### src/rtl/operand_pool_pkg.sv
// Shared types and constants for the operand pool sequencer.
package operand_pool_pkg;

  typedef enum logic [1:0] {
    IDLE  = 2'd0,
    RUN   = 2'd1,
    DRAIN = 2'd2
  } state_e;

  // Galois feedback mask for x^8+x^6+x^5+x^4+1 (right-shifting form)
  localparam logic [7:0] LFSR_TAPS     = 8'hB8;
  localparam logic [7:0] LFSR_SEED_DEF = 8'hA5;

endpackage

### src/rtl/pool_lfsr.sv
// 8-bit Galois LFSR with synchronous seed load and step enable.
module pool_lfsr
  import operand_pool_pkg::*;
#(
  parameter logic [7:0] SEED = LFSR_SEED_DEF
) (
  input  logic       clk,
  input  logic       rst,
  input  logic       load,
  input  logic       step,
  output logic [7:0] q
);

  always_ff @(posedge clk or posedge rst) begin
    if (rst)       q <= SEED;
    else if (load) q <= SEED;
    else if (step) q <= {1'b0, q[7:1]} ^ (q[0] ? LFSR_TAPS : 8'h00);
  end

endmodule

### src/rtl/operand_pool_sequencer.sv
// Operand-pair scheduler: loads a pool, then issues (pool[i], pool[(i+1) mod count]).
// Random index selection is compiled in only with OPERAND_POOL_RANDOM_EN defined.
module operand_pool_sequencer
  import operand_pool_pkg::*;
#(
  parameter int         WIDTH     = 8,
  parameter int         DEPTH     = 16,
  parameter logic [7:0] LFSR_SEED = LFSR_SEED_DEF
) (
  input  logic                     clk,
  input  logic                     rst,
  input  logic                     wr_valid,
  input  logic [WIDTH-1:0]         wr_data,
  output logic                     wr_ready,
  input  logic                     clear,
  input  logic                     start,
  input  logic                     stop,
  input  logic                     mode,
  output logic                     out_valid,
  input  logic                     out_ready,
  output logic [WIDTH-1:0]         A,
  output logic [WIDTH-1:0]         B,
  output logic [$clog2(DEPTH):0]   count,
  output logic                     busy
);

  localparam int IW = $clog2(DEPTH);
  localparam int CW = IW + 1;

  logic [WIDTH-1:0] pool [DEPTH];
  state_e           state;
  logic [IW-1:0]    idx;
  logic [IW-1:0]    sel, sel_nxt;
  logic             sel_ok;
  logic             wr_fire, slot_free;

  assign wr_ready  = !clear && (count < CW'(DEPTH));
  assign wr_fire   = wr_valid && wr_ready;
  assign slot_free = !out_valid || out_ready;

  // Storage is intentionally not reset; count bounds every read.
  always_ff @(posedge clk) begin
    if (wr_fire) pool[count[IW-1:0]] <= wr_data;
  end

`ifdef OPERAND_POOL_RANDOM_EN
  logic [7:0] lfsr_q;
  logic       unused_lfsr;

  pool_lfsr #(.SEED(LFSR_SEED)) u_lfsr (
    .clk  (clk),
    .rst  (rst),
    .load (clear),
    .step (state == RUN && !clear),
    .q    (lfsr_q)
  );
  assign unused_lfsr = ^lfsr_q;

  always_comb begin
    sel    = mode ? lfsr_q[IW-1:0] : idx;
    sel_ok = (CW'(sel) < count);
  end
`else
  logic unused_cfg;
  assign unused_cfg = mode ^ (^LFSR_SEED);

  always_comb begin
    sel    = idx;
    sel_ok = 1'b1;
  end
`endif

  // Cyclic successor within the loaded range
  always_comb begin
    sel_nxt = sel + IW'(1);
    if (CW'(sel) + CW'(1) == count) sel_nxt = '0;
  end

  always_ff @(posedge clk or posedge rst) begin
    if (rst) begin
      state     <= IDLE;
      busy      <= 1'b0;
      count     <= '0;
      idx       <= '0;
      A         <= '0;
      B         <= '0;
      out_valid <= 1'b0;
    end else if (clear) begin
      state     <= IDLE;
      busy      <= 1'b0;
      count     <= '0;
      idx       <= '0;
      out_valid <= 1'b0;
    end else begin
      if (wr_fire) count <= count + CW'(1);
      case (state)
        IDLE: begin
          out_valid <= 1'b0;
          if (start && count != '0) begin
            state <= RUN;
            busy  <= 1'b1;
          end
        end
        RUN: begin
          if (stop) begin
            // a pair accepted this cycle leaves nothing pending for DRAIN
            state <= DRAIN;
            if (slot_free) out_valid <= 1'b0;
          end else if (slot_free) begin
            if (sel_ok) begin
              A         <= pool[sel];
              B         <= pool[sel_nxt];
              out_valid <= 1'b1;
              idx       <= sel_nxt;
            end else begin
              out_valid <= 1'b0;
            end
          end
        end
        DRAIN: begin
          if (slot_free) begin
            out_valid <= 1'b0;
            state     <= IDLE;
            busy      <= 1'b0;
          end
        end
        default: begin
          state     <= IDLE;
          busy      <= 1'b0;
          out_valid <= 1'b0;
        end
      endcase
    end
  end

endmodule

### config.mk
export PLATFORM = asap7
export DESIGN_NAME = operand_pool_sequencer
export DESIGN_NICKNAME = d
export VERILOG_FILES = /design/src/rtl/operand_pool_pkg.sv /design/src/rtl/pool_lfsr.sv /design/src/rtl/operand_pool_sequencer.sv
export SDC_FILE = /design/constraint.sdc
export NUM_CORES = 1
export LEC_CHECK = 0
export ABC_CLOCK_PERIOD_IN_PS = 264
export CELL_PAD_IN_SITES_DETAIL_PLACEMENT = 0
export CELL_PAD_IN_SITES_GLOBAL_PLACEMENT = 2
export CORE_UTILIZATION = 35
export CORNER = BC
export DETAILED_ROUTE_END_ITERATION = 8
export DONT_BUFFER_PORTS = 1
export PLACE_DENSITY = 0.76
export SLEW_MARGIN = 20
export SYNTH_ARGS = -nofsm -noshare
export SYNTH_HDL_FRONTEND = slang
export SYNTH_SLANG_ARGS = --single-unit
### constraint.sdc
# times in ps, capacitances in fF
create_clock -name clk -period 264 [get_ports clk]
set_input_delay 26.4 -clock clk [delete_from_list [all_inputs] [get_ports clk]]
set_output_delay 26.4 -clock clk [all_outputs]
set_load 10 [all_outputs]
### asap7_excerpts/config.mk
# Some lines of asap7/config.mk
# A value set with ?= is a default, which the design's own settings replace.
export DONT_USE_CELLS          = *x1p*_ASAP7* *xp*_ASAP7*
export DONT_USE_CELLS          += SDF* ICG*
export MIN_ROUTING_LAYER       ?= M2
export MIN_CLK_ROUTING_LAYER   ?= M4
export MAX_ROUTING_LAYER       ?= M7
### asap7_excerpts/tech.lef
# Some lines of asap7/lef/asap7_tech_1x_201209.lef
LAYER M2
  TYPE ROUTING ;
  DIRECTION HORIZONTAL ;
  WIDTH 0.018 ;
  PITCH 0.045 0.036 ;
END M2
LAYER M3
  TYPE ROUTING ;
  DIRECTION VERTICAL ;
  PITCH 0.036 ;
  WIDTH 0.018 ;
END M3
LAYER M4
  TYPE ROUTING ;
  DIRECTION HORIZONTAL ;
  PITCH 0.048 ;
  WIDTH 0.024 ;
END M4
LAYER M5
  TYPE ROUTING ;
  DIRECTION VERTICAL ;
  PITCH 0.048 ;
  WIDTH 0.024 ;
END M5
LAYER M6
  TYPE ROUTING ;
  DIRECTION HORIZONTAL ;
  PITCH 0.064 ;
  WIDTH 0.032 ;
END M6
LAYER M7
  TYPE ROUTING ;
  DIRECTION VERTICAL ;
  PITCH 0.064 ;
  WIDTH 0.032 ;
  TYPE ROUTING ;
  DIRECTION VERTICAL ;
END M7
# Some lines of asap7/lef/asap7sc7p5t_28_R_1x_220121a.lef
SITE asap7sc7p5t
  CLASS CORE ;
  SIZE 0.054 BY 0.270 ;
END asap7sc7p5t
### asap7_excerpts/setRC.tcl
# Some lines of asap7/setRC.tcl
# kohm/um and fF/um, for estimates until the routed wires are extracted.
set_layer_rc -layer M2 -resistance 4.62311E-02 -capacitance 1.84542E-01
set_layer_rc -layer M3 -resistance 3.63251E-02 -capacitance 1.53955E-01
set_layer_rc -layer M4 -resistance 2.03083E-02 -capacitance 1.89434E-01
set_layer_rc -layer M5 -resistance 1.93005E-02 -capacitance 1.71593E-01
set_layer_rc -layer M6 -resistance 1.18619E-02 -capacitance 1.76146E-01
set_layer_rc -layer M7 -resistance 1.25311E-02 -capacitance 1.47030E-01
set_wire_rc -signal -resistance 3.23151E-02 -capacitance 1.73323E-01
set_wire_rc -clock -resistance 5.13971E-02 -capacitance 1.44549E-01
### asap7_excerpts/cells.lib
/* An excerpt, not the whole library; the values are those that the flow read. It holds, for a
   selection of cell families, the type with the most instances after synthesis of run 1. It also
   covers part of the worst setup path after synthesis of run 1. Some of that path's arcs have their
   delay table, with only the index points near the path's slews and loads. Of an arc's conditions,
   only those that set its delay on the path are kept. Further tables are examples, with their first
   few index points only. All files have the units and conditions of the first. Everything else is
   left out. */
/* asap7/lib/NLDM/asap7sc7p5t_AO_RVT_FF_nldm_211120.lib.gz */
library (asap7sc7p5t_AO_RVT_FF_nldm_211120) {
  delay_model : table_lookup;
  capacitive_load_unit (1,ff);
  leakage_power_unit : "1pW";
  time_unit : "1ps";
  voltage_unit : "1V";
  nom_temperature : 0;
  nom_voltage : 0.77;
  operating_conditions (PVT_0P77V_0C) {
    process : 1;
    temperature : 0;
    voltage : 0.77;
  }
  lu_table_template (delay_template_7x7_x1) {
    variable_1 : input_net_transition;
    variable_2 : total_output_net_capacitance;
  }
  cell (AO21x1_ASAP7_75t_R) {
    area : 0.08748;
    leakage_power () {
      value : 82.0151;
    }
    pin (Y) {
      direction : output;
      function : "(A1 * A2) + (B)";
      max_capacitance : 46.08;
    }
    pin (A1) {
      direction : input;
      capacitance : 0.620008;
    }
    pin (A2) {
      direction : input;
      capacitance : 0.634173;
    }
    pin (B) {
      direction : input;
      capacitance : 0.634463;
    }
  }
  cell (AO32x1_ASAP7_75t_R) {
    area : 0.11664;
    pin (Y) {
      direction : output;
      function : "(A1 * A2 * A3) + (B1 * B2)";
      max_capacitance : 46.08;
      timing () {
        related_pin : "A1";
        timing_sense : positive_unate;
        timing_type : combinational;
        when : "(A2 * A3 * B1 * !B2)";
        cell_fall (delay_template_7x7_x1) {
          index_1 ("5, 10, 20");
          index_2 ("1.44, 2.88, 5.76");
          values ( \
            "21.4752, 25.5219, 32.6921", \
            "22.5202, 26.5851, 33.7685", \
            "24.6839, 28.7364, 35.9166" \
          );
        }
      }
    }
    pin (A1) {
      direction : input;
      capacitance : 0.555933;
    }
    pin (A2) {
      direction : input;
      capacitance : 0.469737;
    }
    pin (A3) {
      direction : input;
      capacitance : 0.517448;
    }
    pin (B1) {
      direction : input;
      capacitance : 0.485909;
    }
    pin (B2) {
      direction : input;
      capacitance : 0.443089;
    }
  }
}
/* asap7/lib/NLDM/asap7sc7p5t_INVBUF_RVT_FF_nldm_220122.lib.gz */
library (asap7sc7p5t_INVBUF_RVT_FF_nldm_211120) {
  lu_table_template (delay_template_7x7_x1) {
    variable_1 : input_net_transition;
    variable_2 : total_output_net_capacitance;
  }
  cell (BUFx3_ASAP7_75t_R) {
    area : 0.08748;
    pin (Y) {
      direction : output;
      function : "A";
      max_capacitance : 92.16;
      timing () {
        related_pin : "A";
        timing_sense : positive_unate;
        timing_type : combinational;
        cell_rise (delay_template_7x7_x1) {
          index_1 ("20, 40, 80");
          index_2 ("2.88, 5.76, 11.52");
          values ( \
            "17.495, 20.3944, 25.6585", \
            "21.1285, 24.0605, 29.4169", \
            "25.8579, 28.8689, 34.2457" \
          );
        }
      }
    }
    pin (A) {
      direction : input;
      capacitance : 0.693513;
    }
  }
  cell (INVx1_ASAP7_75t_R) {
    area : 0.04374;
    leakage_power () {
      value : 32.6162;
    }
    pin (Y) {
      direction : output;
      function : "!A";
      max_capacitance : 46.08;
    }
    pin (A) {
      direction : input;
      capacitance : 0.683716;
    }
  }
  cell (INVx2_ASAP7_75t_R) {
    area : 0.05832;
    pin (Y) {
      direction : output;
      function : "!A";
      max_capacitance : 92.16;
      timing () {
        related_pin : "A";
        timing_sense : negative_unate;
        timing_type : combinational;
        cell_fall (delay_template_7x7_x1) {
          index_1 ("10, 20");
          index_2 ("5.76, 11.52, 23.04");
          values ( \
            "11.1566, 17.8942, 31.1912", \
            "14.151, 21.0103, 34.3626" \
          );
        }
      }
    }
    pin (A) {
      direction : input;
      capacitance : 1.32045;
    }
  }
}
/* asap7/lib/NLDM/asap7sc7p5t_SIMPLE_RVT_FF_nldm_211120.lib.gz */
library (asap7sc7p5t_SIMPLE_RVT_FF_nldm_250407) {
  lu_table_template (delay_template_7x7) {
    variable_1 : input_net_transition;
    variable_2 : total_output_net_capacitance;
  }
  cell (NAND2x1_ASAP7_75t_R) {
    area : 0.08748;
    cell_leakage_power : 73.0228;
    leakage_power () {
      value : 73.0228;
    }
    pin (Y) {
      direction : output;
      function : "(!A) + (!B)";
      max_capacitance : 46.08;
      timing () {
        related_pin : "A";
        timing_sense : negative_unate;
        timing_type : combinational;
        cell_rise (delay_template_7x7) {
          index_1 ("5, 10, 20");
          index_2 ("0.72, 1.44, 2.88");
          values ( \
            "7.75494, 9.7572, 13.6493", \
            "9.39398, 11.4082, 15.3268", \
            "12.2943, 14.6909, 18.764" \
          );
        }
      }
    }
    pin (A) {
      direction : input;
      capacitance : 1.07898;
    }
    pin (B) {
      direction : input;
      capacitance : 1.08055;
    }
  }
  cell (NOR2x1_ASAP7_75t_R) {
    area : 0.08748;
    cell_leakage_power : 45.8729;
    leakage_power () {
      value : 45.8729;
    }
    pin (Y) {
      direction : output;
      function : "(!A * !B)";
      max_capacitance : 46.08;
    }
    pin (A) {
      direction : input;
      capacitance : 1.08944;
    }
    pin (B) {
      direction : input;
      capacitance : 1.10419;
    }
  }
  cell (OR4x1_ASAP7_75t_R) {
    area : 0.10206;
    pin (Y) {
      direction : output;
      function : "(A) + (B) + (C) + (D)";
      max_capacitance : 46.08;
      timing () {
        related_pin : "B";
        timing_sense : positive_unate;
        timing_type : combinational;
        cell_fall (delay_template_7x7) {
          index_1 ("10, 20, 40");
          index_2 ("0.72, 1.44");
          values ( \
            "24.6858, 27.5613", \
            "26.8262, 29.6945", \
            "30.6761, 33.656" \
          );
        }
      }
    }
    pin (A) {
      direction : input;
      capacitance : 0.65693;
    }
    pin (B) {
      direction : input;
      capacitance : 0.613645;
    }
    pin (C) {
      direction : input;
      capacitance : 0.612334;
    }
    pin (D) {
      direction : input;
      capacitance : 0.630443;
    }
  }
}
/* asap7/lib/NLDM/asap7sc7p5t_SEQ_RVT_FF_nldm_220123.lib */
library (asap7sc7p5t_SEQ_RVT_FF_nldm_220123) {
  lu_table_template (delay_template_7x7) {
    variable_1 : input_net_transition;
    variable_2 : total_output_net_capacitance;
  }
  power_lut_template (passive_power_template_7x1) {
    variable_1 : input_transition_time;
  }
  cell (DFFASRHQNx1_ASAP7_75t_R) {
    area : 0.37908;
    pin (QN) {
      direction : output;
      function : "IQN";
      max_capacitance : 46.08;
      timing () {
        related_pin : "CLK";
        timing_sense : non_unate;
        timing_type : rising_edge;
        cell_rise (delay_template_7x7) {
          index_1 ("5, 10");
          index_2 ("1.44, 2.88");
          values ( \
            "40.4758, 46.3054", \
            "42.001, 47.8334" \
          );
        }
      }
    }
    pin (CLK) {
      direction : input;
      capacitance : 0.503152;
    }
    pin (D) {
      direction : input;
      capacitance : 0.623429;
    }
    pin (RESETN) {
      direction : input;
      capacitance : 0.802909;
    }
    pin (SETN) {
      direction : input;
      capacitance : 1.16446;
    }
    ff (IQN,IQNN) {
      clear : "!SETN";
      clocked_on : "CLK";
      next_state : "!D";
      preset : "!RESETN";
    }
  }
  cell (DFFHQNx1_ASAP7_75t_R) {
    area : 0.2916;
    leakage_power () {
      value : 150.698;
    }
    pin (QN) {
      direction : output;
      function : "IQN";
      max_capacitance : 46.08;
    }
    pin (CLK) {
      direction : input;
      capacitance : 0.52201;
      internal_power () {
        when : "(!D * !QN)";
        fall_power (passive_power_template_7x1) {
          index_1 ("5, 10, 20");
          values ( \
            "0.729938, 0.724046, 0.718802" \
          );
        }
      }
    }
    pin (D) {
      direction : input;
      capacitance : 0.62135;
    }
    ff (IQN,IQNN) {
      clocked_on : "CLK";
      next_state : "!D";
    }
  }
}
Word level (Yosys, flattened, before mapping)
Memories as Yosys holds them, arrays and structs flattened. A register that Yosys moved wholly into a read port is not among the register bits.
Cells that the tools add are included.
W data, S select, Z words.
- logic and storage cells: 59
- output and inout port bits: 24
- memory bits (writable): 128
- flip-flop bits (word level): 13
- bits of input ports: 16
- memories kept: 1
- memories (memory ; depth ; width ; read ports ; clocked after Yosys merged registers in ; wr ports ; line ; source):
    pool ; 16 ; 8 ; 2 ; 2 ; 1 ; operand_pool_sequencer.sv:30 ; logic [WIDTH-1:0] pool [DEPTH];
- equality and inequality tests: 9
- reduce and logical (&&, ||, !) cells: 15
- add/sub/neg operators: 3
- magnitude comparators: 1
- multiplexer cells: 23
- bitwise gates (word level): 2
- operators by type and width (operator ; count):
    $mux W4 ; 5
    $mux W5 ; 2
    $mux W1 ; 9
    $ne A3 B3 Y1 const B ; 3
    $reduce_and A3 Y1 ; 3
    $mux W2 ; 4
    $pmux W2 S3 ; 1
    $reduce_bool A2 Y1 ; 3
    $add A4 B1 Y5 const B ; 1
    $add A5 B1 Y5 const B ; 1
    $eq A5 B5 Y1 ; 1
    $lt A5 B5 Y1 const B ; 1
    $reduce_bool A5 Y1 ; 1
    $add A4 B1 Y4 const B ; 1
    $ne A2 B2 Y1 const B ; 2
    $ne A4 B4 Y1 const B ; 1
    $reduce_and A4 Y1 ; 1
    $logic_and A1 B1 Y1 ; 3
    $pmux W1 S3 ; 1
    $eq A2 B1 Y1 const B ; 1
    $eq A2 B2 Y1 const B ; 1
    $logic_not A1 Y1 ; 2
    $logic_not A2 Y1 ; 1
    $not A1 Y1 ; 2
    2 further kinds ; 2

Logic depth before layout (Yosys ltp)
Gate-level depths: netlist of run 1.
- depth in word-level cells: 7
- mapped depth: 10
- gate-level depth less buffers: 7

Worst setup path after synthesis of run 1
No wires, ideal clock.
- kind: register to register
- from: register count[2]
- to: register B[7], read port of pool
- cell stages (with the launch flop): 11
- data arrival time: 251.3 ps
- library setup time: 14.8 ps
- slack: -2.1 ps
- clock period less this slack: 266.1 ps
- required time: 249.2 ps
- buffers on the path: 3
- path through: DFFASRHQNx1 -> BUFx3 -> INVx2 -> OR4x1 -> AO32x1 -> OR2x2 -> BUFx6f -> BUFx4f -> NAND2x1 -> AND4x1 -> OA31x2
- longest elaborated chain between the ends: 2
- ends and longest elaborated chain (element ; line ; source):
    start, declared ; operand_pool_sequencer.sv:23 ; output logic [$clog2(DEPTH):0] count,
    start signal, assigned ; operand_pool_sequencer.sv:95 ; if (wr_fire) count <= count + CW'(1);
    $eq A5 B5 Y1 ; operand_pool_sequencer.sv:76 ; if (CW'(sel) + CW'(1) == count) sel_nxt = '0;
    $mux W4 ; operand_pool_sequencer.sv:76 ;
    end, declared ; operand_pool_sequencer.sv:22 ; output logic [WIDTH-1:0] B,
Every way passes these cells.
A chain may end at the register's enable or synchronous reset.

Worst setup path in the final report of run 1
- from: register count[3]
- to: register B[1], read port of pool
Same word-level chain as after synthesis.

Cells and area after synthesis of run 1, for the excerpt's cell types
- cells by type (library cell ; count ; total area (um^2)):
    NAND2x1 ; 158 ; 13.822
    DFFHQNx1 ; 128 ; 37.325
    AO21x1 ; 114 ; 9.973
    INVx1 ; 96 ; 4.199
    NOR2x1 ; 94 ; 8.223
    DFFASRHQNx1 ; 29 ; 10.993
    BUFx3 ; 7 ; 0.612
    OR4x1 ; 5 ; 0.510
    AO32x1 ; 3 ; 0.350
    INVx2 ; 3 ; 0.175
    types not in the excerpt (24) ; 443 ; 46.787
    total ; 1080 ; 132.970

Slew, load and delay along the worst setup path after synthesis of run 1
No wires, ideal clock.
- kind: register to register
- clock arrival at the launching flip-flop: 0.0 ps
- arcs (library cell ; arc ; transitions ; slew at the input (ps) ; load (fF) ; arc delay (ps)):
    DFFASRHQNx1 ; CLK to QN ; rise to rise ; 0.0 ; 1.78 ; 40.3
    BUFx3 ; A to Y ; rise to rise ; 20.5 ; 8.36 ; 22.9
    INVx2 ; A to Y ; rise to fall ; 19.9 ; 12.74 ; 22.4
    OR4x1 ; B to Y ; fall to fall ; 33.9 ; 0.56 ; 28.8
    AO32x1 ; A1 to Y ; fall to fall ; 9.5 ; 3.51 ; 28.0
    OR2x2 ; A to Y ; fall to fall ; 21.7 ; 1.33 ; 20.1
    BUFx6f ; A to Y ; fall to fall ; 7.9 ; 7.44 ; 15.1
    BUFx4f ; A to Y ; fall to fall ; 9.7 ; 10.45 ; 19.7
    NAND2x1 ; A to Y ; fall to rise ; 16.2 ; 0.63 ; 10.9
    AND4x1 ; D to Y ; rise to rise ; 11.4 ; 1.16 ; 24.0
    OA31x2 ; A3 to Y ; rise to rise ; 13.2 ; 0.62 ; 19.0
- data arrival time: 251.3 ps
- required time: 249.2 ps
- slack: -2.1 ps

==> metrics.log, run 1 <==
INFO  metric grt_pass1_vias = 8486
INFO  metric timing.clock.skew = between 5 and 6 ps
INFO  metric critical_path.n_buffers_inverters = 1
INFO  metric setup-violations-final = 0
INFO  metric final_cells = about 1300
INFO  metric insertedDiodeCount = 0
INFO  metric max-clock-path-buffers = 2
INFO  metric cpMaxStageDelayCell = DFFASRHQNx1_ASAP7_75t_R
INFO  metric synth_top_area_share = 28.1%
INFO  metric grt_resource_usage_total = under 10%
INFO  metric detailroute.via_count = just over 10000
INFO  metric synth-compound-area-share = about 29%
INFO  metric post_drt_wl_per_cell = ~2.7 um
INFO  metric first_pass_grt_wire_length = just over 5000 um
INFO  metric power.ir.vdd_worst = 6.34 mV
INFO  metric timing_worst_setup_path_type = reg2reg
INFO  metric dr.first_iter.drc_count = between 200 and 300
INFO  metric netlist-cell-type-count = 34
INFO  metric syn-cell-area = approximately 130 um^2
INFO  metric maxCapViolCount = 0
INFO  metric worstSetupPathDepth = 8
INFO  metric synth_comb_area_leader = compound AO/OA/AOI/OAI gates
INFO  metric critical_path.top_delay_family = simple AND/OR/NAND/NOR gates
INFO  metric clkSinkCount = 157
INFO  metric power_leakage = approximately 100 nW
INFO  metric report.final.hold_viol_count = 0
INFO  metric cts.htree.levels = 4
INFO  metric netlist.top_cell.by_area = DFFHQNx1_ASAP7_75t_R
INFO  metric wl_m4 = approximately 260 um
INFO  metric root_buffer = BUFx4_ASAP7_75t_R
INFO  metric place_hpwl = about 2500 um
INFO  metric number_of_synthesized_register_bits = approximately 160
INFO  metric die_x = 21.5 um
INFO  metric worst_r2r_path_depth = 8
INFO  metric worstSkewPairLatency = 65 ps
INFO  metric final_max_slew_viol_count = 0
INFO  metric min_from = clear
INFO  metric dominantRegCellSynth = DFFHQNx1_ASAP7_75t_R
INFO  metric post_synth_inst_count = roughly 1100
INFO  metric power_density = ~19000 mW/mm^2
INFO  metric regToRegStartpoint = count[3]$_DFFE_PP0P_
INFO  metric worst_hold_path.num_cells = 5
INFO  metric seq_area_frac_synth = 36.3%
INFO  metric gr-total-overflow = 0
INFO  metric route.final.wire_length = 3560 um
INFO  metric floorplan.die_area = roughly 460 um^2
INFO  metric tritoncts = built
INFO  metric place.gp.congestion = approximately 0.60
INFO  metric achievable-frequency = about 3800 MHz
INFO  metric post_synth_fa_ha_maj_area_fraction = 0%
INFO  metric final.period_utilization = about 99%
INFO  metric worst_r2r_endpoint = B[1]$_DFFE_PP0P_
INFO  metric m3RoutedLength = roughly 1600 um
INFO  metric holdPathEnd = count[3]$_DFFE_PP0P_
INFO  metric drc = 0
INFO  metric synth_area_leaders = DFFHQNx1_ASAP7_75t_R, NAND2x1_ASAP7_75t_R, DFFASRHQNx1_ASAP7_75t_R
INFO  metric routed.top_layer = M5
INFO  metric tightest_slew = ~190 ps
INFO  metric grt_max_degree = 52
INFO  metric core.rowCount = 71
INFO  metric vias_per_cell = 7.74
INFO  metric synthesis_to_finish_area_growth = 11.5%
INFO  metric required = 314 ps
INFO  metric finalWorstPathRequiredPeriod = approximately 260 ps
INFO  metric parity_gate_share_of_the_synthesized_area_counting_xor_and_xnor_cells = under 10%
INFO  metric wl_m2 = about 1600 um
INFO  metric boundaryPins = 40
INFO  metric buffer_ports.inserted = 0
INFO  metric ff2ff_setup_slack = ~1.4 ps
INFO  metric timing.critical_path.fanout_max = 8
INFO  metric timing.critical_path.slowest_cell_delay = 51 ps
INFO  metric post-route-worst-setup-slack = 1.45 ps
INFO  metric report.power.total = about 2.8 mW
INFO  metric timing.critical_path.from_type = register
INFO  metric synth_simple_gate_area_share = 24.6%
INFO  metric cp.arrival = 313 ps
INFO  metric placeableCoreArea = 373 um^2
INFO  metric place_ws = -8.76 ps
INFO  metric mapped_avg_cell_area = between 0.1 and 0.15 um^2
INFO  metric floorplan.die.height = 21.5 um
INFO  metric holdCritPathClass = in2reg
INFO  metric slew_headroom = around two fifths
INFO  metric post-place-cells = between 1000 and 1500
INFO  metric synthesis.yosys.warnings = 1
INFO  metric ant_nets = 0
INFO  metric cts_inserted_buffers = 17
INFO  metric net_count_final = between 1000 and 1500
INFO  metric endpoint_kind = register
INFO  metric drt-pass1-iter-count = 4
INFO  metric initial_core_util = a little over a third
INFO  metric clkSlewWorstSetupHoldPaths = roughly 15 ps
INFO  metric rsz0062_at_grt = true
INFO  metric outcome = finished, final reports clean
INFO  metric async_flop_share = between 15 and 20%
INFO  metric critical_path.cell_chain = XNOR2x2 -> OR4x1 -> AO32x1 -> OR2x6 -> BUFx12f -> NAND2x2 -> AND4x1 -> OA31x2
INFO  metric fraction_of_final_layout_cells_sized_beyond_drive_strength_1 = a little under a third
## through the flow
step / hold WS (ps) / TNS, ps / instance area [um^2] / utilization, %
floorplan: 22.1 / 0 / 134 / -
detailed placement: 22.9 / -59.0 / 137 / 36.9
CTS: 0.931 / -14.8 / 148 / 39.7
global route: 1.23 / -11.6 / 148 / 39.8
finish: 3.17 / 0 / 148 / 39.8
global placement: 22.8 / -51.8 / 137 / 36.9
## worst reg2reg max path, stage delays in order, from the launching register on
cell,delay [ps]
DFFASRHQNx1_ASAP7_75t_R,51
XNOR2x2_ASAP7_75t_R,28
OR4x1_ASAP7_75t_R,26
AO32x1_ASAP7_75t_R,29
OR2x6_ASAP7_75t_R,30
BUFx12f_ASAP7_75t_R,18
NAND2x2_ASAP7_75t_R,17
AND4x1_ASAP7_75t_R,28
OA31x2_ASAP7_75t_R,20
## cell families after synthesis
group                  after synthesis
AO/OA/AOI/OAI                      352
buffers and inverters              193
other                                1
flip-flops                         157
XOR/XNOR                             9
AND/OR/NAND/NOR                    368
## layout by cell type (no fill, tap or decap), drive strengths merged, types with 19 or more instances in the layout
master	instances
AND4	19
TIEHI	29
NAND2	159
INV	108
OR3	57
BUF	133
OA211	90
NOR2	94
AO21	114
DFFHQN	128
DFFASRHQN	29
OA21	76
## Yosys cell counts (all sizes together), types with 6 or more instances
master	instances
AND4	19
OA21	76
OA211	90
DFFHQN	128
AND2	10
DFFASRHQN	29
AND3	16
AOI22	16
OA31	8
INV	99
AO221	16
OR2	7
OAI22	8
XNOR2	6
OR3	57
NAND2	159
AO21	114
BUF	94
AOI21	16
NOR2	94
## cell type report
type                    instances  area [um^2]
multi-input cells             729         73.0
flip-flops and latches        157         48.3
tie cells                      29         1.27
clock buffers                  22         5.23
repair buffers                111         10.7
inverters                      99         4.40
fillers                      1831          224
well taps                     142         4.14
clock inverters                10         1.22
## report_power, final
group,internal [mW],leakage (nW),total [mW],switching [mW]
logic,0.284,77.9,0.702,0.418
clock network,0.597,5.93,1.01,0.413
registers,1.02,19.7,1.09,0.0697
## layer usage
metal | global-route usage [%] | up-vias
M7 | 0 | -
M1 | - | 3792
M3 | 17.6 | 502
M2 | 24.2 | 5719
M4 | 2.40 | 44
M5 | 1.38 | 0
M6 | 0 | 0
## flip-flops by register name, indices dropped and copies added (netlist names)
name	flops
A	8
B	8
busy	1
count	5
idx	4
out_valid	1
pool	128
state	2
## worst max-delay path by stage
| stage | from | endpoint | slack, ps |
|---|---|---|---|
| final | count[3]$_DFFE_PP0P_ | B[1]$_DFFE_PP0P_ | 1 |
| after global routing | idx[0]$_DFFE_PP0P_ | B[6]$_DFFE_PP0P_ | -3 |
| after CTS | idx[1]$_DFFE_PP0P_ | B[6]$_DFFE_PP0P_ | -3 |
| after detailed placement | idx[0]$_DFFE_PP0P_ | B[1]$_DFFE_PP0P_ | -9 |
| after global placement | idx[0]$_DFFE_PP0P_ | B[1]$_DFFE_PP0P_ | -8 |
| after floorplan | idx[1]$_DFFE_PP0P_ | B[7]$_DFFE_PP0P_ | 2 |
## repair_timing
item / in CTS / in global routing
gates resized for setup: 9 / 3
gates cloned: 3 / 0
hold buffers: 40 / 0
endpoints found under the setup margin: 8 / 13
pin swaps: 11 / 7
endpoints found under the hold margin: 160 / 0
setup buffers: 2 / 3
(Power assumes the default switching activity.)
==> run 2: changes to the inputs <==
--- a/config.mk
+++ b/config.mk
@@ -8,11 +8,12 @@
 export ABC_CLOCK_PERIOD_IN_PS = 264
 export CELL_PAD_IN_SITES_DETAIL_PLACEMENT = 0
 export CELL_PAD_IN_SITES_GLOBAL_PLACEMENT = 2
-export CORE_UTILIZATION = 35
+export CORE_ASPECT_RATIO = 1.75
+export CORE_UTILIZATION = 38
 export CORNER = BC
 export DETAILED_ROUTE_END_ITERATION = 8
 export DONT_BUFFER_PORTS = 1
-export PLACE_DENSITY = 0.76
+export PLACE_DENSITY = 0.81
 export SLEW_MARGIN = 20
 export SYNTH_ARGS = -nofsm -noshare
 export SYNTH_HDL_FRONTEND = slang
==> run 2 against run 1 <==
The flow now finishes with violations (setup timing). Clock skew rose by 2.1 ps. Clock power grew 28%. Critical path depth unchanged. Sequential power barely moved. Die area shrank 6.5%. Via count decreased by 3.4%. Non-clock buffer count decreased by 18. Sequential share of layout area shrank 0.21 points. Global-route usage increased by 0.37 points. Power increased by 8.8%. Cell count is 1.7% higher.
==> metrics.log, run 2 (synthesis results as in run 1) <==
INFO  metric m3RoutedLength = 1890 um (+15%)
INFO  metric vias_per_cell = 7.36 (-5.0%)
INFO  metric grt_most_used_layer = M3
INFO  metric ff2ff_setup_slack = -6 ps (-7 ps)
INFO  metric drt-pass1-iter-count = 4 (unchanged)
INFO  metric final_max_slew_viol_count = 0 (unchanged)
INFO  metric setup-tns-final = -34.9 ps (-34.9 ps)
INFO  metric die_x = 16.1 um (-25%)
INFO  metric initial_core_util = 38.4% (+2.7 points)
INFO  metric clkSlewWorstSetupHoldPaths = 11 ps (-4 ps)
INFO  metric first_pass_grt_wire_length = 5040 um (-2.1%)
INFO  metric wl_m4 = 221 um (-15%)
INFO  metric boundaryPins = 40 (unchanged)
INFO  metric design_area = 149 um^2 (+0.64%)
INFO  metric timing.critical_path.fanout_max = 17 (+9)
INFO  metric post_drt_wl_per_cell = 2.59 um (-5.7%)
INFO  metric power_density = 20400 mW/mm^2 (+8.1%)
INFO  metric tritoncts = built
INFO  metric post-route-worst-setup-slack = -5.62 ps (-7.07 ps)
INFO  metric report.final.hold_viol_count = 0 (unchanged)
INFO  metric outcome = finished, violations left
INFO  metric floorplan.die.height = 26.7 um (+24%)
INFO  metric dr.first_iter.drc_count = 227 (-20%)
INFO  metric power.ir.vdd_worst = 7.46 mV (+18%)
INFO  metric route.final.wire_length = 3420 um (-4.1%)
INFO  metric place.gp.congestion = 0.601 (about the same)
INFO  metric grt_pass1_vias = 8506 (+0.24%)
INFO  metric cp.arrival = 313 ps (about the same)
INFO  metric power_leakage = 103 nW (-0.96%)
INFO  metric max_ffs_per_register = 128 (unchanged)
INFO  metric report.power.total = 3.04 mW (+8.8%)
INFO  metric maxCapViolCount = 0 (unchanged)
INFO  metric drc = 0 (unchanged)
INFO  metric grt_max_degree = 57 (+9.6%)
INFO  metric insertedDiodeCount = 0 (unchanged)
INFO  metric use_m2 = 20.5% (-3.7 points)
INFO  metric timing.critical_path.slowest_cell_delay = 57 ps (+7 ps)
INFO  metric gr-total-overflow = 0 (unchanged)
INFO  metric cts.htree.levels = 4 (unchanged)
INFO  metric max-clock-path-buffers = 2 (unchanged)
INFO  metric synthesis_to_finish_area_growth = 12.2%
INFO  metric required = 307 ps (-7 ps)
INFO  metric placeableCoreArea = 346 um^2 (-7.1%)
INFO  metric most_frequent_standard_cell_in_the_layout_excluding_fill_and_tap_cells = NAND2x1_ASAP7_75t_R
INFO  metric floorplan.die_area = 432 um^2 (-6.5%)
INFO  metric wl_m2 = 1260 um (-22%)
INFO  metric setup-violations-final = 8 (+8)
INFO  metric place_hpwl = 2490 um (-0.32%)
INFO  metric grt.m3_usage = 22.2% (+4.7 points)
INFO  metric placed_area = 138 um^2 (+0.42%)
INFO  metric detailroute.via_count = 9719 (-3.4%)
INFO  metric cts_inserted_buffers = 17 (unchanged)
INFO  metric achievable-frequency = 3710 MHz (-2.6%)
INFO  metric holdCritPathClass = in2reg
INFO  metric grt_resource_usage_total = 9.69% (+0.37 points)
INFO  metric rsz0062_at_grt = true
INFO  metric endpoint_kind = register
INFO  metric buffer_ports.inserted = 0 (unchanged)
INFO  metric timing_worst_setup_path_type = reg2reg
INFO  metric root_buffer = BUFx8_ASAP7_75t_R
INFO  metric fraction_of_final_layout_cells_sized_beyond_drive_strength_1 = 28.9% (-1.4 points)
INFO  metric final.period_utilization = 102% (+2.7 points)
INFO  metric clkSinkCount = 157 (unchanged)
INFO  metric ant_nets = 0 (unchanged)
INFO  metric hold_ws = 3.51 ps (+0.339 ps)
INFO  metric tightest_slew = 183 ps (-7.21 ps)
INFO  metric failed_checks = setup timing
INFO  metric timing.clock.skew = 7.07 ps (+2.06 ps)
INFO  metric net_count_final = 1142 (-1.6%)
INFO  metric most_frequent_cells_in_the_layout = NAND2x1_ASAP7_75t_R, DFFHQNx1_ASAP7_75t_R, AO21x1_ASAP7_75t_R
INFO  metric finalWorstPathRequiredPeriod = 270 ps (+7.07 ps)
INFO  metric cpMaxStageDelayCell = DFFASRHQNx1_ASAP7_75t_R
INFO  metric critical_path.cell_chain = XOR2x2 -> OR3x1 -> AO32x1 -> BUFx6f -> OA21x2 -> AO221x1 -> AND4x1 -> OA31x2
INFO  metric timing.critical_path.from_type = register
INFO  metric slew_headroom = 42.9% (+2.3 points)
INFO  metric worstSkewPairLatency = 62 ps (-3 ps)
INFO  metric core.rowCount = 91 (+28%)
INFO  metric grt_util_m4 = 1.81% (-0.59 points)
## run 2: final cells by class
class / instances / area (um^2)
multi-input cells: 729 / 72.9
well taps: 182 / 5.31
flip-flops and latches: 157 / 48.3
repair buffers: 93 / 8.50
tie cells: 29 / 1.27
fillers: 1747 / 197
clock buffers: 25 / 7.71
clock inverters: 7 / 0.860
inverters: 99 / 4.39
## run 2: worst max-delay path, delay by kind of cell (launching register included)
kind | cells | cell delay [ps]
AO/OA/AOI/OAI | 4 | 101
flip-flops | 1 | 57
AND/OR/NAND/NOR | 2 | 39
XOR/XNOR | 1 | 35
buffers and inverters | 1 | 16
## run 2: worst paths after layout
kind	startpoint	end	cells past startpoint
max	idx[1]$_DFFE_PP0P_	B[7]$_DFFE_PP0P_	8
min	wr_data[0]	pool[7][0]$_DFFE_PP_	2
max reg2reg	idx[1]$_DFFE_PP0P_	B[7]$_DFFE_PP0P_	8
min reg2reg	pool[3][3]$_DFFE_PP_	pool[3][3]$_DFFE_PP_	2
max in group asynchronous	rst	idx[2]$_DFFE_PP0P_	2
min in group asynchronous	rst	A[3]$_DFFE_PP0P_	2
## run 2: routing by layer
layer  vias up  part of all wire [%]
M1        3756                     -
M2        5517                    37
M3         421                    55
M4          25                   6.5
M5           0                   1.3
M6           0                     0
M7           -                     0
## run 2: what timing repair did
action / 4_1_cts / 5_1_grt
hold buffers: 31 / 0
pin swaps: 10 / 0
gates resized for setup: 1 / 0
setup buffers: 3 / 0
endpoints found under the setup margin: 8 / 8
hold endpoints to repair: 141 / 0
## run 2: where the power goes
part | leakage [nW] | internal [mW] | switching (mW)
Clock | 8.29 | 0.863 | 0.428
Combinational | 74.6 | 0.272 | 0.391
Sequential | 19.7 | 1.02 | 0.0696
## run 2: per-stage QoR
step,worst slack [ps],std cells,utilization (%)
finish,-5.62,1321,43.1
detailed placement,-3.91,1255,39.9
floorplan,2.18,1108,-
global placement,-3.29,1255,39.9
CTS,-5.20,1321,43.1
global route,-11.3,1321,43.1
==> run 3: changes to the inputs <==
--- a/config.mk
+++ b/config.mk
@@ -13,8 +13,8 @@
 export CORNER = BC
 export DETAILED_ROUTE_END_ITERATION = 8
 export DONT_BUFFER_PORTS = 1
-export PLACE_DENSITY = 0.81
-export SLEW_MARGIN = 20
+export PLACE_DENSITY = 0.77
+export SLEW_MARGIN = 40
 export SYNTH_ARGS = -nofsm -noshare
 export SYNTH_HDL_FRONTEND = slang
 export SYNTH_SLANG_ARGS = --single-unit
==> run 3 against run 2 <==
Core utilization grew 0.43 points. Sequential power hardly changed. Critical path type unchanged. Critical path depth is 1 higher. Register-to-register slack got worse by 3 ps. Non-clock buffer count rose by 5. The flow still finishes with violations (setup timing). Global-route usage is 0.46 points higher. Maximum frequency shrank 1.0%. Sequential share of layout area down 0.32 points. Clock power decreased by 3%. Worst hold slack worse by 2.7 ps. Count of clock-buffer cells in the layout decreased by 5. Cell count rose by 0.38%.
==> metrics.log, run 3 (synthesis results as in run 1) <==
INFO  metric outcome = finished, violations left
INFO  metric failed_checks = setup timing
INFO  metric root_buffer = BUFx8_ASAP7_75t_R
INFO  metric critical_path.n_buffers_inverters = 2 (+1)
INFO  metric timing.critical_path.fanout_max = 12 (-5)
INFO  metric cts_inserted_buffers = 17 (unchanged)
INFO  metric endpoint_kind = register
INFO  metric most_frequent_standard_cell_in_the_layout_excluding_fill_and_tap_cells = NAND2x1_ASAP7_75t_R
INFO  metric clkSinkCount = 157 (unchanged)
INFO  metric achievable-frequency = 3670 MHz (-1.0%)
INFO  metric report.final.hold_viol_count = 0 (unchanged)
INFO  metric insertedDiodeCount = 0 (unchanged)
INFO  metric tritoncts = built
INFO  metric timing.critical_path.mode_cell = OR2x2_ASAP7_75t_R
INFO  metric die_x = 16.1 um (unchanged)
INFO  metric max_ffs_per_register = 128 (unchanged)
INFO  metric cp.arrival = 317 ps (+4 ps)
INFO  metric power_density = 20000 mW/mm^2 (-1.9%)
INFO  metric tightest_slew = 112 ps (-70.6 ps)
INFO  metric floorplan.die.height = 26.7 um (unchanged)
INFO  metric grt_max_degree = 86 (+51%)
INFO  metric most_frequent_cells_in_the_layout = NAND2x1_ASAP7_75t_R, DFFHQNx1_ASAP7_75t_R, AO21x1_ASAP7_75t_R
INFO  metric first_pass_grt_wire_length = 5220 um (+3.6%)
INFO  metric setup-violations-final = 10 (+2)
INFO  metric worstSkewPairLatency = 64 ps (+2 ps)
INFO  metric timing_worst_setup_path_type = reg2reg
INFO  metric rsz0062_at_grt = true
INFO  metric timing.critical_path.from_type = register
INFO  metric power_leakage = 104 nW (+1.5%)
INFO  metric vias_per_cell = 7.39 (+0.42%)
INFO  metric critical_path.cell_chain = BUFx6f -> OR2x2 -> OR4x1 -> AO32x1 -> OR2x2 -> BUFx4f -> NAND2x1 -> AND4x1 -> OA31x2
INFO  metric slew_headroom = 65.0% (+22 points)
INFO  metric required = 308 ps (about the same)
INFO  metric placeableCoreArea = 346 um^2 (unchanged)
INFO  metric floorplan.die_area = 432 um^2 (unchanged)
INFO  metric post-route-worst-setup-slack = -8.35 ps (-2.73 ps)
INFO  metric final.period_utilization = 103% (+1.0 points)
INFO  metric detailroute.via_count = 9797 (+0.80%)
INFO  metric placed_area = 139 um^2 (+0.44%)
INFO  metric cpMaxStageDelayCell = DFFASRHQNx1_ASAP7_75t_R
INFO  metric timing.clock.skew = 7.92 ps (+0.853 ps)
INFO  metric finalWorstPathRequiredPeriod = 272 ps (+2.73 ps)
INFO  metric ant_nets = 0 (unchanged)
INFO  metric final_max_slew_viol_count = 0 (unchanged)
INFO  metric net_count_final = 1147 (+0.44%)
INFO  metric timing.critical_path.slowest_cell_delay = 46 ps (-12 ps)
INFO  metric post_drt_wl_per_cell = 2.72 um (+5.4%)
INFO  metric place.gp.congestion = 0.604 (+0.48%)
INFO  metric maxCapViolCount = 0 (unchanged)
INFO  metric boundaryPins = 40 (unchanged)
INFO  metric place_hpwl = 2550 um (+2.5%)
INFO  metric report.power.total = 3.01 mW (-0.94%)
INFO  metric synthesis_to_finish_area_growth = 13.4%
INFO  metric design_area = 151 um^2 (+1.0%)
INFO  metric drc = 0 (unchanged)
INFO  metric route.final.wire_length = 3610 um (+5.8%)
INFO  metric max-clock-path-buffers = 2 (unchanged)
INFO  metric buffer_ports.inserted = 0 (unchanged)
INFO  metric critical_path.top_delay_family = simple AND/OR/NAND/NOR gates
INFO  metric clkSlewWorstSetupHoldPaths = 11 ps (about the same)
INFO  metric initial_core_util = 38.4% (unchanged)
INFO  metric gr-total-overflow = 0 (unchanged)
INFO  metric core.rowCount = 91 (unchanged)
INFO  metric dr.first_iter.drc_count = 258 (+14%)
INFO  metric holdCritPathClass = in2reg
INFO  metric power.ir.vdd_worst = 8.09 mV (+8.4%)
INFO  metric setup-tns-final = -57.6 ps (-22.7 ps)
INFO  metric cts.htree.levels = 4 (unchanged)
INFO  metric grt_resource_usage_total = 10.1% (+0.46 points)
INFO  metric fraction_of_final_layout_cells_sized_beyond_drive_strength_1 = 29.5% (+0.57 points)
INFO  metric grt_pass1_vias = 8441 (-0.76%)
INFO  metric drt-pass1-iter-count = 4 (unchanged)
INFO  metric place_ws = -6.07 ps (-2.16 ps)
==> run 3: changes by cell type in the layout (fill, tap and decap cells not counted), sizes merged <==
cell / before / now
CKINVDC: 1 / 4
INV: 105 / 107
==> run 3: final cells by class <==
class                   count  area, um^2
tie cells                  29        1.27
clock buffers              20        6.62
clock inverters            12        2.16
flip-flops and latches    157        48.3
well taps                 182        5.31
repair buffers             98        9.71
fillers                  1733         196
multi-input cells         729        73.0
inverters                  99        4.39
==> run 3: path summary, 6_finish.rpt <==
path                                 startpoint                    to  slack, ps  cells past startpoint
min reg2reg                pool[0][0]$_DFFE_PP_  pool[0][0]$_DFFE_PP_         45                      2
max in group asynchronous                   rst  count[4]$_DFFE_PP0P_        218                      6
max reg2reg                  idx[0]$_DFFE_PP0P_      B[3]$_DFFE_PP0P_         -8                      9
min in group asynchronous                   rst      A[1]$_DFFE_PP0P_          3                      5
min                                  wr_data[5]  pool[7][5]$_DFFE_PP_        0.8                      2
max                          idx[0]$_DFFE_PP0P_      B[3]$_DFFE_PP0P_         -8                      9
==> run 3: metal layers <==
layer  vias to the layer above  wire length [um]  GRT usage [%]
M2                        5582              1360           21.6
M5                           0                41           1.83
M6                           0                 0              0
M4                          36               220           1.97
M7                           -                 0              0
M1                        3766                 -              -
M3                         413              1990           23.2
==> run 3: per-stage QoR <==
stage          util (%)  instances  hold slack [ps]
5_1_grt            43.5       1326            0.412
2_1_floorplan         -       1108             22.1
3_5_place_dp       40.0       1260             22.6
3_3_place_gp       40.0       1260             22.6
6_report           43.5       1326            0.800
4_1_cts            43.1       1317            0.294
==> run 3: what timing repair did <==
action	CTS	global route
pin swaps	1	3
setup endpoints to repair	14	16
resized for setup	3	5
setup buffers	3	1
hold buffers	22	4
hold endpoints to repair	138	18
cloned	0	1
==> run 3: power by group <==
group	switching (mW)	internal [mW]
combinational	0.399	0.276
sequential	0.0724	1.02
clock	0.476	0.773
total	0.947	2.07
